===== src/rtl/mm_port_arbiter.sv =====
// Round-robin arbiter giving NUM_REQ requesters access to one memory port,
// with lock-based grant holding and a fixed two-edge pipelined read path.
module mm_port_arbiter #(
    parameter int NUM_REQ  = 4,
    parameter int MM_DEPTH = 17,
    parameter int MM_SIZE  = 16
) (
    input  logic                        clk,
    input  logic                        reset,
    input  logic [NUM_REQ-1:0]          req_valid,
    input  logic [NUM_REQ-1:0]          req_write,
    input  logic [NUM_REQ-1:0]          req_lock,
    input  logic [NUM_REQ*MM_DEPTH-1:0] req_addr,
    input  logic [NUM_REQ*MM_SIZE-1:0]  req_wdata,
    output logic [NUM_REQ-1:0]          req_ready,
    output logic [NUM_REQ-1:0]          rsp_valid,
    output logic [MM_SIZE-1:0]          rsp_data,
    output logic                        write_enable,
    output logic [MM_DEPTH-1:0]         write_addr,
    output logic [MM_SIZE-1:0]          write_data,
    output logic [MM_DEPTH-1:0]         read_addr,
    input  logic [MM_SIZE-1:0]          read_data,
    input  logic                        busy
);
    localparam int IW = (NUM_REQ > 1) ? $clog2(NUM_REQ) : 1;

    typedef enum logic {ARB, LOCKED} state_t;

    state_t              state_q;
    logic [IW-1:0]       owner_q, rr_ptr_q;
    logic                hs;
    logic [IW-1:0]       gidx, cand;
    logic                g_wr, g_lk;
    logic [MM_DEPTH-1:0] g_addr;
    logic [MM_SIZE-1:0]  g_wdata;

    logic                we_q, we_d;
    logic [MM_DEPTH-1:0] waddr_q, waddr_d, raddr_q, raddr_d;
    logic [MM_SIZE-1:0]  wdata_q, wdata_d, rdata_q;
    logic                p0_vld_q, p1_vld_q;
    logic [IW-1:0]       p0_id_q, p1_id_q;
    logic [NUM_REQ-1:0]  rsp_vld_q;

    // Grant selection is purely combinational so req_ready reacts to reset/busy at once.
    always_comb begin
        hs   = 1'b0;
        gidx = '0;
        cand = '0;
        if (reset && !busy) begin
            if (state_q == LOCKED) begin
                if (req_valid[owner_q]) begin
                    hs   = 1'b1;
                    gidx = owner_q;
                end
            end else begin
                for (int k = 0; k < NUM_REQ; k++) begin
                    cand = IW'((int'(rr_ptr_q) + k) % NUM_REQ);
                    if (!hs && req_valid[cand]) begin
                        hs   = 1'b1;
                        gidx = cand;
                    end
                end
            end
        end
        req_ready = hs ? (NUM_REQ'(1) << gidx) : '0;
    end

    always_comb begin
        g_wr    = req_write[gidx];
        g_lk    = req_lock[gidx];
        g_addr  = req_addr[gidx*MM_DEPTH +: MM_DEPTH];
        g_wdata = req_wdata[gidx*MM_SIZE +: MM_SIZE];
        we_d    = hs && g_wr;
        waddr_d = we_d ? g_addr : '0;
        wdata_d = we_d ? g_wdata : '0;
        raddr_d = (hs && !g_wr) ? g_addr : '0;
    end

    always_ff @(posedge clk or negedge reset) begin
        if (!reset) begin
            state_q  <= ARB;
            owner_q  <= '0;
            rr_ptr_q <= '0;
        end else if (hs) begin
            if (state_q == ARB) begin
                rr_ptr_q <= IW'((int'(gidx) + 1) % NUM_REQ);
                if (g_lk) begin
                    state_q <= LOCKED;
                    owner_q <= gidx;
                end
            end else if (!g_lk) begin
                state_q  <= ARB;
                rr_ptr_q <= IW'((int'(owner_q) + 1) % NUM_REQ);
            end
        end
    end

    // p0/p1 carry the requester id alongside read_data's one-cycle memory latency.
    always_ff @(posedge clk or negedge reset) begin
        if (!reset) begin
            we_q      <= 1'b0;
            waddr_q   <= '0;
            wdata_q   <= '0;
            raddr_q   <= '0;
            p0_vld_q  <= 1'b0;
            p0_id_q   <= '0;
            p1_vld_q  <= 1'b0;
            p1_id_q   <= '0;
            rsp_vld_q <= '0;
            rdata_q   <= '0;
        end else begin
            we_q      <= we_d;
            waddr_q   <= waddr_d;
            wdata_q   <= wdata_d;
            raddr_q   <= raddr_d;
            p0_vld_q  <= hs && !g_wr;
            p0_id_q   <= (hs && !g_wr) ? gidx : '0;
            p1_vld_q  <= p0_vld_q;
            p1_id_q   <= p0_id_q;
            rsp_vld_q <= p1_vld_q ? (NUM_REQ'(1) << p1_id_q) : '0;
            if (p1_vld_q) rdata_q <= read_data;
        end
    end

    assign write_enable = we_q;
    assign write_addr   = waddr_q;
    assign write_data   = wdata_q;
    assign read_addr    = raddr_q;
    assign rsp_valid    = rsp_vld_q;
    assign rsp_data     = rdata_q;
endmodule


===== config.mk =====
export PLATFORM = asap7
export DESIGN_NAME = mm_port_arbiter
export DESIGN_NICKNAME = d
export VERILOG_FILES = /design/src/rtl/mm_port_arbiter.sv
export SDC_FILE = /design/constraint.sdc
export NUM_CORES = 1
export LEC_CHECK = 0
export BUFFER_PORTS_ARGS = -buffer_cell BUFx4_ASAP7_75t_R
export CAP_MARGIN = 20
export CORE_MARGIN = 1.5
export CORE_UTILIZATION = 50
export CORNER = BC
export DETAILED_ROUTE_END_ITERATION = 10
export HOLD_SLACK_MARGIN = 10.0
export PLACE_DENSITY = 0.91
export SLEW_MARGIN = 20
export SYNTH_ARGS = -nofsm -noshare
export SYNTH_HDL_FRONTEND = slang
export SYNTH_SLANG_ARGS = --single-unit

===== constraint.sdc =====
# times in ps, capacitances in fF
create_clock -name clk -period 330 [get_ports clk]
set_input_delay 16.5 -clock clk [delete_from_list [all_inputs] [get_ports clk]]
set_output_delay 16.5 -clock clk [all_outputs]
set_load 0.5 [all_outputs]

==> metrics.md, run 1 <==
| Metric | Value |
|---|---|
| Fmax | 3180 MHz |
| Slew @ Worst Pin | 155 ps |
| GPL Wtd Cong | 0.584 |
| Netlist cell types | 29 |
| Drt pass-1 iters | 4 |
| Wire length per cell | 2.26 µm |
| Worst-path maximum fanout | 32 |
| H-tree levels | 3 |
| Buffers on Ports | 237 |
| Initial core utilization | 50.9% |
| Layout cell share with drive strength beyond 1 | 51.4% |
| Die ar. | 227 µm² |
| Area share of the largest cell type after synthesis | 42.7% |
| Max Clock Skew | 3.30 ps |
| Fin. Hold Viols | 0 |
| CTS max path bufs | 2 |
| Storage cell area | 31.1 µm² |
| Root Buffer Master | BUFx4 |
| Inst Count DP | 924 |
| Critical path endpoint category | output pin |
| Synth Instances | 551 |
| Outcome | completed |
| CTS resizes | 0 |
| DR DRC count | 0 |
| Setup violations, final | 0 |
| Post-route insts no fill | 1060 |
| WHS | 12.8 ps |
| Unrepaired setup endpoints after global routing | no |
| Layout net count | 1131 |
| Multi-input logic area | 34.3 µm² |
| Worst Path Arrival | 297 ps |
| Power per cell area | 14700 nW/µm² |
| Most frequent cells in the layout | 246 x BUFx4, 121 x BUFx2, 87 x INVx1 |
| HPWL after DPL | 1640 µm |
| Drt first-iter violations | 209 |
| FP Rows | 44 |
| Area growth from synthesis to layout | 52.5% |
| Total number of vias | 7217 |
| Largest area contributor in the netlist | DFFASRHQNx1 |
| FILL cells | 593 |
| Max Cap Viol | 0 |
| Lkg Pwr | 0.0594 µW |
| Placed instance area | 101 µm² |
| Cell area after synthesis | 72.8 µm² |
| Antenna fix cells | 0 |
| # IOs | 238 |
| Synth warn | 1 |
| Hold Buf Count CTS | 121 |
| Worst hold path type | input port to flip-flop |
| Synthesized area per cell | 0.132 µm² |
| Most common cell after layout, fill and taps aside | BUFx4 |
| Clock Latency Late Sink | 48 ps |
| TNS Setup | 0 ps |
| Setup CP Type | flip-flop to output pin |
| Total Wirelength | 2390 µm |
| Largest net degree at the start of global routing | 66 |
| Vias in the first global route | 6916 |
| Total GRT Usage | 12.6% |
| Tot Pwr | 1640 µW |
| Sequential area share after synthesis | 42.7% |
| CTS tree | done |
| Total CTS buffers | 9 |
| Crit start category | flip-flop |
| Reg clk slew, reported paths | 19 ps |
| Post-CTS setup repair buffer count | 0 |
| Final Instance Area | 111 µm² |
| Slew HR | 51.7% |
| Routed Antenna Nets | 0 |
| Post-synthesis register bit count | 82 |
| Total gr overflow | 0 |
| Core box area | 143 µm² |
| VDD IR max | 6.02 mV |
| Die span in y | 15.1 µm |
| Vias per cell | 6.81 |
| Crit share post-route | 95.1% |
| CTS Sinks | 82 |
| Global-route wire length before repair | 3620 µm |
| WP data required | 314 ps |
| Synth top area cells | DFFASRHQNx1 43%, AND3x1 9.4%, AND2x2 7.1% |
| Min cycle time layout | 314 ps |
| Die W | 15.1 µm |
| Slew Viols, Final | 0 |
[cell usage after synthesis]
cell / instances
AND3x1: 78
INVx2: 1
TIEHIx1: 1
OA21x2: 13
OR4x1: 1
AO21x1: 53
AND4x1: 2
DFFASRHQNx1: 82
BUFx6f: 2
NOR3x1: 1
XNOR2x2: 1
BUFx2: 33
NAND2x2: 1
AND2x2: 59
AOI211x1: 20
OR5x1: 2
OR2x2: 17
OA31x2: 2
INVx1: 87
NAND3x1: 2
NAND2x1: 11
AO22x1: 2
AO31x2: 1
AOI21x1: 36
OA211x2: 21
BUFx3: 9
OAI21x1: 7
AO221x1: 3
OR3x1: 3
[worst paths after layout]
kind,from,cells past startpoint,endpoint,slack [ps]
max,state_q,7,req_ready[1],16
min reg2reg,p0_vld_q,1,p1_vld_q,31
min in group asynchronous,reset,4,write_data[11],15
max reg2reg,rr_ptr_q[0],10,read_addr[14],19
min,req_addr[26],5,read_addr[9],13
max in group asynchronous,reset,4,write_addr[9],257
[where the power goes]
part	switching, µW	leakage, µW	internal (µW)
logic	441	0.0496	516
clock network	134	0.00122	99.6
registers	60.6	0.00859	385
total	636	0.0594	1000
[registers in the layout, summed over array words and instances, names as in the netlist]
signal	flops
owner_q	2
write_data	16
rsp_valid	4
p0_vld_q	1
read_addr	17
p1_vld_q	1
write_addr	17
state_q	1
p1_id_q	2
rr_ptr_q	2
p0_id_q	2
write_enable	1
rsp_data	16
[metal layers]
metal | up-vias | wire length [µm] | global-route usage (%) | part of all wire (%)
M7 | - | 2 | 0.151 | 0.084
M6 | 2 | 0 | 0 | 0
M5 | 2 | 208 | 6.32 | 8.7
M4 | 188 | 291 | 3.47 | 12
M3 | 711 | 1200 | 27.0 | 50
M2 | 3734 | 689 | 24.2 | 29
M1 | 2580 | - | - | -
[through the flow]
stage | setup slack [ps] | utilization (%)
3_5_place_dp | 46.4 | 70.3
3_3_place_gp | 52.8 | 70.3
2_1_floorplan | 65.2 | -
5_1_grt | 3.13 | 77.6
4_1_cts | 17.1 | 77.6
6_report | 16.0 | 77.6
[cells by family after synthesis]
kind of cell | Yosys count | share of synthesized area (%)
AND/OR/NAND/NOR | 177 | 21.8
buffers and inverters | 132 | 10.1
XOR/XNOR | 1 | 0.220
flip-flops | 82 | 42.7
AO/OA/AOI/OAI | 158 | 25.1
other | 1 | 0.0601
[worst max-delay path, cell delays in order, from the launching register on]
cell and delay, ps:
DFFASRHQNx1 67, INVx1 42, OAI21x1 19, AND2x2 25, NAND2x2 16, BUFx3 34, AND2x2 23, BUFx4 17
[area by class of cell]
type / count / area share, %
tie: 82 / 3.23
clock buffer: 11 / 1.14
timing repair buffer: 369 / 30.6
clock inverter: 4 / 0.289
sequential: 82 / 28.0
tap: 88 / 2.31
inverter: 88 / 3.48
multi-input combinational: 336 / 30.9
No activity file was read; power rests on OpenSTA's default activity.
==> run 2: changes to the inputs <==
--- a/config.mk
+++ b/config.mk
@@ -12,7 +12,7 @@
 export CORNER = BC
 export DETAILED_ROUTE_END_ITERATION = 10
 export HOLD_SLACK_MARGIN = 10.0
-export PLACE_DENSITY = 0.91
+export PLACE_DENSITY = 0.79
 export SLEW_MARGIN = 20
 export SYNTH_ARGS = -nofsm -noshare
 export SYNTH_HDL_FRONTEND = slang
==> run 2 against run 1 <==
Compared with the run above:
- clock skew fell by 0.60 ps
- sequential power barely moved
- combinational power barely moved
- cell count increased by 0.94%
- first-iteration DRC count shrank 33%
- critical path type unchanged
- count of clock-buffer cells in the layout unchanged
- critical path depth up 1
- clock power is 2% higher
- worst setup slack got worse by 2.4 ps
- final area is 1.0% higher
- total power about the same
==> metrics.md, run 2 (synthesis results as in run 1) <==
| Metric | Value |
|---|---|
| GPL Wtd Cong | 0.577 |
| Sequential power share | 27.0% |
| Fin. Hold Viols | 0 |
| Hold Buf Count CTS | 128 |
| Total Wirelength | 2250 µm |
| Layout cell share with drive strength beyond 1 | 51.9% |
| Clock Latency Late Sink | 48 ps |
| Power per cell area | 14600 nW/µm² |
| Min cycle time layout | 316 ps |
| Hold wc startpoint | req_addr[30] |
| Crit start category | flip-flop |
| CTS resizes | 0 |
| Most frequent cells in the layout | 246 x BUFx4, 129 x BUFx2, 87 x INVx1 |
| # IOs | 238 |
| Die ar. | 227 µm² |
| CTS max path bufs | 2 |
| Total GRT Usage | 11.7% |
| WP data required | 314 ps |
| R2R cell count | 10 |
| CTS tree | done |
| Buffers on Ports | 237 |
| DR DRC count | 0 |
| Wire length per cell | 2.10 µm |
| Setup violations, final | 0 |
| Vias in the first global route | 6749 |
| Grt M4 use | 3.93% |
| Drt pass-1 iters | 3 |
| Worst Hold Depth | 5 |
| Max Clock Skew | 2.70 ps |
| HPWL after DPL | 1640 µm |
| Max Cap Viol | 0 |
| Worst-path maximum fanout | 34 |
| Setup CP Type | flip-flop to output pin |
| Unrepaired setup endpoints after global routing | no |
| M2 Use GR | 22.1% |
| Outcome | completed |
| R2r setup slk | 27 ps |
| Die W | 15.1 µm |
| Slew HR | 63.4% |
| Total gr overflow | 0 |
| Crit share post-route | 95.9% |
| Fmax | 3160 MHz |
| Routed Antenna Nets | 0 |
| Layout net count | 1140 |
| FILL cells | 696 |
| Largest net degree at the start of global routing | 81 |
| Reg-to-reg startpoint | rr_ptr_q[1] |
| M4 wire length | 264 µm |
| Final Instance Area | 112 µm² |
| Worst hold path type | input port to flip-flop |
| Slew Viols, Final | 0 |
| Share of total power in the clock network | 14.6% |
| Combinational Power Share | 58.4% |
| Lkg Pwr | 0.0602 µW |
| Total number of vias | 6970 |
| Root Buffer Master | BUFx4 |
| Drt first-iter violations | 140 |
| Area growth from synthesis to layout | 54.1% |
| TNS Setup | 0 ps |
| Core box area | 143 µm² |
| Reg clk slew, reported paths | 22 ps |
| CTS Sinks | 82 |
| Worst Path Arrival | 300 ps |
| FF-to-FF End | read_addr[0] |
| Switching power | 630 µW |
| WHS | 12.4 ps |
| Hold EP | read_addr[13] |
| Tot Pwr | 1640 µW |
| Vias per cell | 6.51 |
| GRT busiest layer | M3 |
| Most common cell after layout, fill and taps aside | BUFx4 |
| Placed instance area | 101 µm² |
| Initial core utilization | 50.9% |
| Slew @ Worst Pin | 117 ps |
| VDD IR max | 5.10 mV |
| M3 Use GR | 24.4% |
| Antenna fix cells | 0 |
| Final core utilization | 78.4% |
| Switching Fraction | 38.5% |
| FP Rows | 44 |
| Total CTS buffers | 9 |
| WL M2 | 655 µm |
| Post-CTS setup repair buffer count | 0 |
| Die span in y | 15.1 µm |
| H-tree levels | 3 |
| Global-route wire length before repair | 3420 µm |
| P_int | 1010 µW |
| Critical path endpoint category | output pin |
| M3 wire length | 1090 µm |
-- run 2: cell count changes in the layout (fill, tap and decap cells not counted), sizes merged --
| cell | previous run | this run |
|---|---|---|
| CKINVDC | 0 | 1 |
| BUF | 380 | 389 |
-- run 2: worst max-delay path: stages (launching register included) --
cell	delay, ps
DFFASRHQNx1	62
NAND2x1	21
OR3x1	19
OA211x2	22
OAI21x1	23
NAND2x2	23
BUFx6f	25
AND2x2	22
BUFx4	17
-- run 2: metrics by stage --
step,instances,worst slack [ps]
detailed placement,926,47.3
CTS,1070,13.2
global placement,926,54.6
finish,1070,13.6
floorplan,632,65.2
global route,1070,2.13
-- run 2: power by group through the flow --
stage | Sequential, µW | Clock, µW | Combinational [µW]
2_1_floorplan | 419 | 0 | 636
3_3_place_gp | 448 | 0 | 825
3_5_place_dp | 451 | 0 | 837
4_1_cts | 442 | 239 | 945
5_1_grt | 447 | 251 | 993
6_report | 442 | 239 | 956
-- run 2: how the worst max path moves through the flow --
stage	depth (start not counted)	end	from	slack [ps]
final	8	req_ready[0]	rr_ptr_q[1]	14
after global placement	9	read_addr[0]	rr_ptr_q[1]	55
after global routing	8	req_ready[1]	rr_ptr_q[1]	2
after detailed placement	9	read_addr[0]	rr_ptr_q[1]	47
after CTS	8	req_ready[1]	rr_ptr_q[1]	13
after floorplan	10	read_addr[10]	rr_ptr_q[0]	65
-- run 2: layer usage --
layer  part of all wire, %  vias to the layer above
M5                      10                        2
M1                       -                     2599
M7                       0                        -
M3                      49                      578
M6                       0                        0
M2                      29                     3604
M4                      12                      187
-- run 2: layout make-up --
type	count	area, µm²	area share (%)
repair buffers	378	34.9	31.1
multi-input cells	336	34.3	30.6
flip-flops and latches	82	31.1	27.7
inverters	88	3.86	3.44
tie cells	82	3.59	3.20
well taps	88	2.57	2.29
clock buffers	11	1.22	1.09
clock inverters	5	0.642	0.572
==> run 3: changes to the inputs <==
--- a/config.mk
+++ b/config.mk
@@ -11,6 +11,7 @@
 export CORE_UTILIZATION = 50
 export CORNER = BC
 export DETAILED_ROUTE_END_ITERATION = 10
+export GPL_TIMING_DRIVEN = 0
 export HOLD_SLACK_MARGIN = 10.0
 export PLACE_DENSITY = 0.79
 export SLEW_MARGIN = 20
==> run 3 against run 2 <==
Compared with the run above:
- the run now ends with setup timing unresolved
- final area up 1.4%
- critical endpoint is now req_ready[1]
- combinational power rose by 8%
- count of clock-buffer cells in the layout rose by 3
- critical path type is now input port to output pin
- worst hold slack lost 12 ps
==> metrics.md, run 3 (synthesis results as in run 1) <==
| Metric | Value |
|---|---|
| Outcome | finished with violations |
| Failing checks | setup timing |
| P_int | 1090 µW |
| WL M2 | 706 µm |
| Total GRT Usage | 12.4% |
| Fin. Hold Viols | 0 |
| Crit path cell chain | BUFx2 > BUFx2 > BUFx4 > AND2x2 > AND2x2 > NAND2x2 > BUFx2 > BUFx3 > AND2x2 > BUFx4 |
| Fmax | 2770 MHz |
| Slew @ Worst Pin | 258 ps |
| Worst Setup EP | req_ready[1] |
| Max Clock Skew | 3.22 ps |
| Storage cell area | 31.1 µm² |
| Drt first-iter violations | 161 |
| Reg-to-reg startpoint | rr_ptr_q[0] |
| # IOs | 238 |
| Share of total power in the clock network | 16.2% |
| Layout net count | 1161 |
| Total gr overflow | 0 |
| Crit share post-route | 109% |
| Slew HR | 19.4% |
| Area growth from synthesis to layout | 56.3% |
| Vias in the first global route | 6881 |
| Largest net degree at the start of global routing | 81 |
| Inst Count DP | 955 |
| Family with the most delay on the worst path | buffers and inverters |
| Layout cell share with drive strength beyond 1 | 53.0% |
| Worst Path Arrival | 344 ps |
| Critical path endpoint category | output pin |
| Slowest cell on the critical path | AND2x2 |
| CP bufs+invs | 6 |
| FF-to-FF End | read_addr[1] |
| VDD IR max | 4.22 mV |
| CTS Sinks | 82 |
| HPWL after DPL | 1760 µm |
| Switching Fraction | 37.1% |
| FP Rows | 44 |
| TNS Setup | -527 ps |
| Setup ws final | -30.7 ps |
| CTS tree | done |
| R2r setup slk | 12 ps |
| Clock Latency Late Sink | 49 ps |
| Antenna fix cells | 0 |
| Min cycle time layout | 361 ps |
| Crit start category | input port |
| Sequential power share | 24.1% |
| R2R cell count | 12 |
| Wire length per cell | 2.14 µm |
| Crit path depth | 10 |
| Buffers on Ports | 235 |
| Die span in y | 15.1 µm |
| FILL cells | 680 |
| DR DRC count | 0 |
| Combinational Power Share | 59.7% |
| Power per cell area | 15200 nW/µm² |
| Worst hold path type | input port to async pin |
| Total number of vias | 7115 |
| Switching power | 641 µW |
| Most common cell after layout, fill and taps aside | BUFx4 |
| M4 wire length | 266 µm |
| Root Buffer Master | BUFx4 |
| Setup violations, final | 36 |
| Slew Viols, Final | 0 |
| GPL Wtd Cong | 0.586 |
| Unrepaired setup endpoints after global routing | no |
| Die ar. | 227 µm² |
| Global-route wire length before repair | 3540 µm |
| Multi-input logic area | 34.4 µm² |
| Core box area | 143 µm² |
| Total Wirelength | 2340 µm |
| Reg clk slew, reported paths | 18 ps |
| Max Cap Viol | 0 |
| Final core utilization | 79.5% |
| Most frequent cells in the layout | 244 x BUFx4, 152 x BUFx2, 87 x INVx1 |
| Die W | 15.1 µm |
| Setup CP Type | input port to output pin |
| Drt pass-1 iters | 4 |
| Routed Antenna Nets | 0 |
| Lkg Pwr | 0.0619 µW |
| Crit path from | reset |
| WP data required | 314 ps |
| M3 wire length | 1120 µm |
| Total CTS buffers | 9 |
| H-tree levels | 3 |
| Vias per cell | 6.52 |
| Max stage delay on crit path | 57 ps |
| Worst-path maximum fanout | 80 |
| Post-route insts no fill | 1091 |
| Initial core utilization | 50.9% |
| CTS max path bufs | 2 |
==> run 3: repair_timing <==
item,CTS,global route
cloned,0,0
setup buffers,0,0
endpoints found under the setup margin,1,3
endpoints found under the hold margin,150,0
hold buffers,121,0
resized for setup,0,3
==> run 3: final cells by class <==
type	count	share of cell area, %
plain buffers	43	3.02
clock buffers	14	1.64
clock inverters	2	0.154
inverters	88	3.40
multi-input cells	336	30.2
flip-flops and latches	82	27.3
well taps	88	2.26
tie cells	82	3.15
repair buffers	356	28.8
==> run 3: power by group through the flow <==
stage	Sequential, µW	Combinational (µW)	Clock, µW
finish	416	1030	281
floorplan	419	636	0
global placement	422	904	0
detailed placement	423	915	0
CTS	414	1020	279
global route	420	1070	293
==> run 3: worst min path at each step <==
stage                       start             end  slack (ps)  cells past startpoint
floorplan                   reset      owner_q[0]        -0.4                      0
global placement       p0_id_q[0]      p1_id_q[0]          31                      1
detailed placement     p0_id_q[1]      p1_id_q[1]          31                      1
CTS                  req_addr[19]    read_addr[2]          11                      5
global route        req_wdata[38]   write_data[6]          11                      4
finish                      reset  write_data[10]         0.3                      3
==> run 3: metrics by stage <==
stage	hold WS (ps)	cell area [µm²]	setup WS [ps]	power (µW)
2_1_floorplan	-0.403	76.3	65.2	1050
3_3_place_gp	31.1	103	10.8	1330
3_5_place_dp	31.1	103	21.4	1340
4_1_cts	11.4	114	1.02	1710
5_1_grt	10.6	114	0.173	1780
6_report	0.346	114	-30.7	1730
==> run 3: routing by layer <==
layer	up-vias	GRT usage [%]
M7	-	0
M6	0	0
M5	2	7.35
M4	175	4.11
M3	584	25.5
M2	3713	23.6
M1	2641	-
==> run 3: worst register-to-register path: cells and delay by family (launching register included) <==
kind                   cells  stage delay (ps)
buffers and inverters      5              111
flip-flops                 1               60
AND/OR/NAND/NOR            3               77
AO/OA/AOI/OAI              4               57
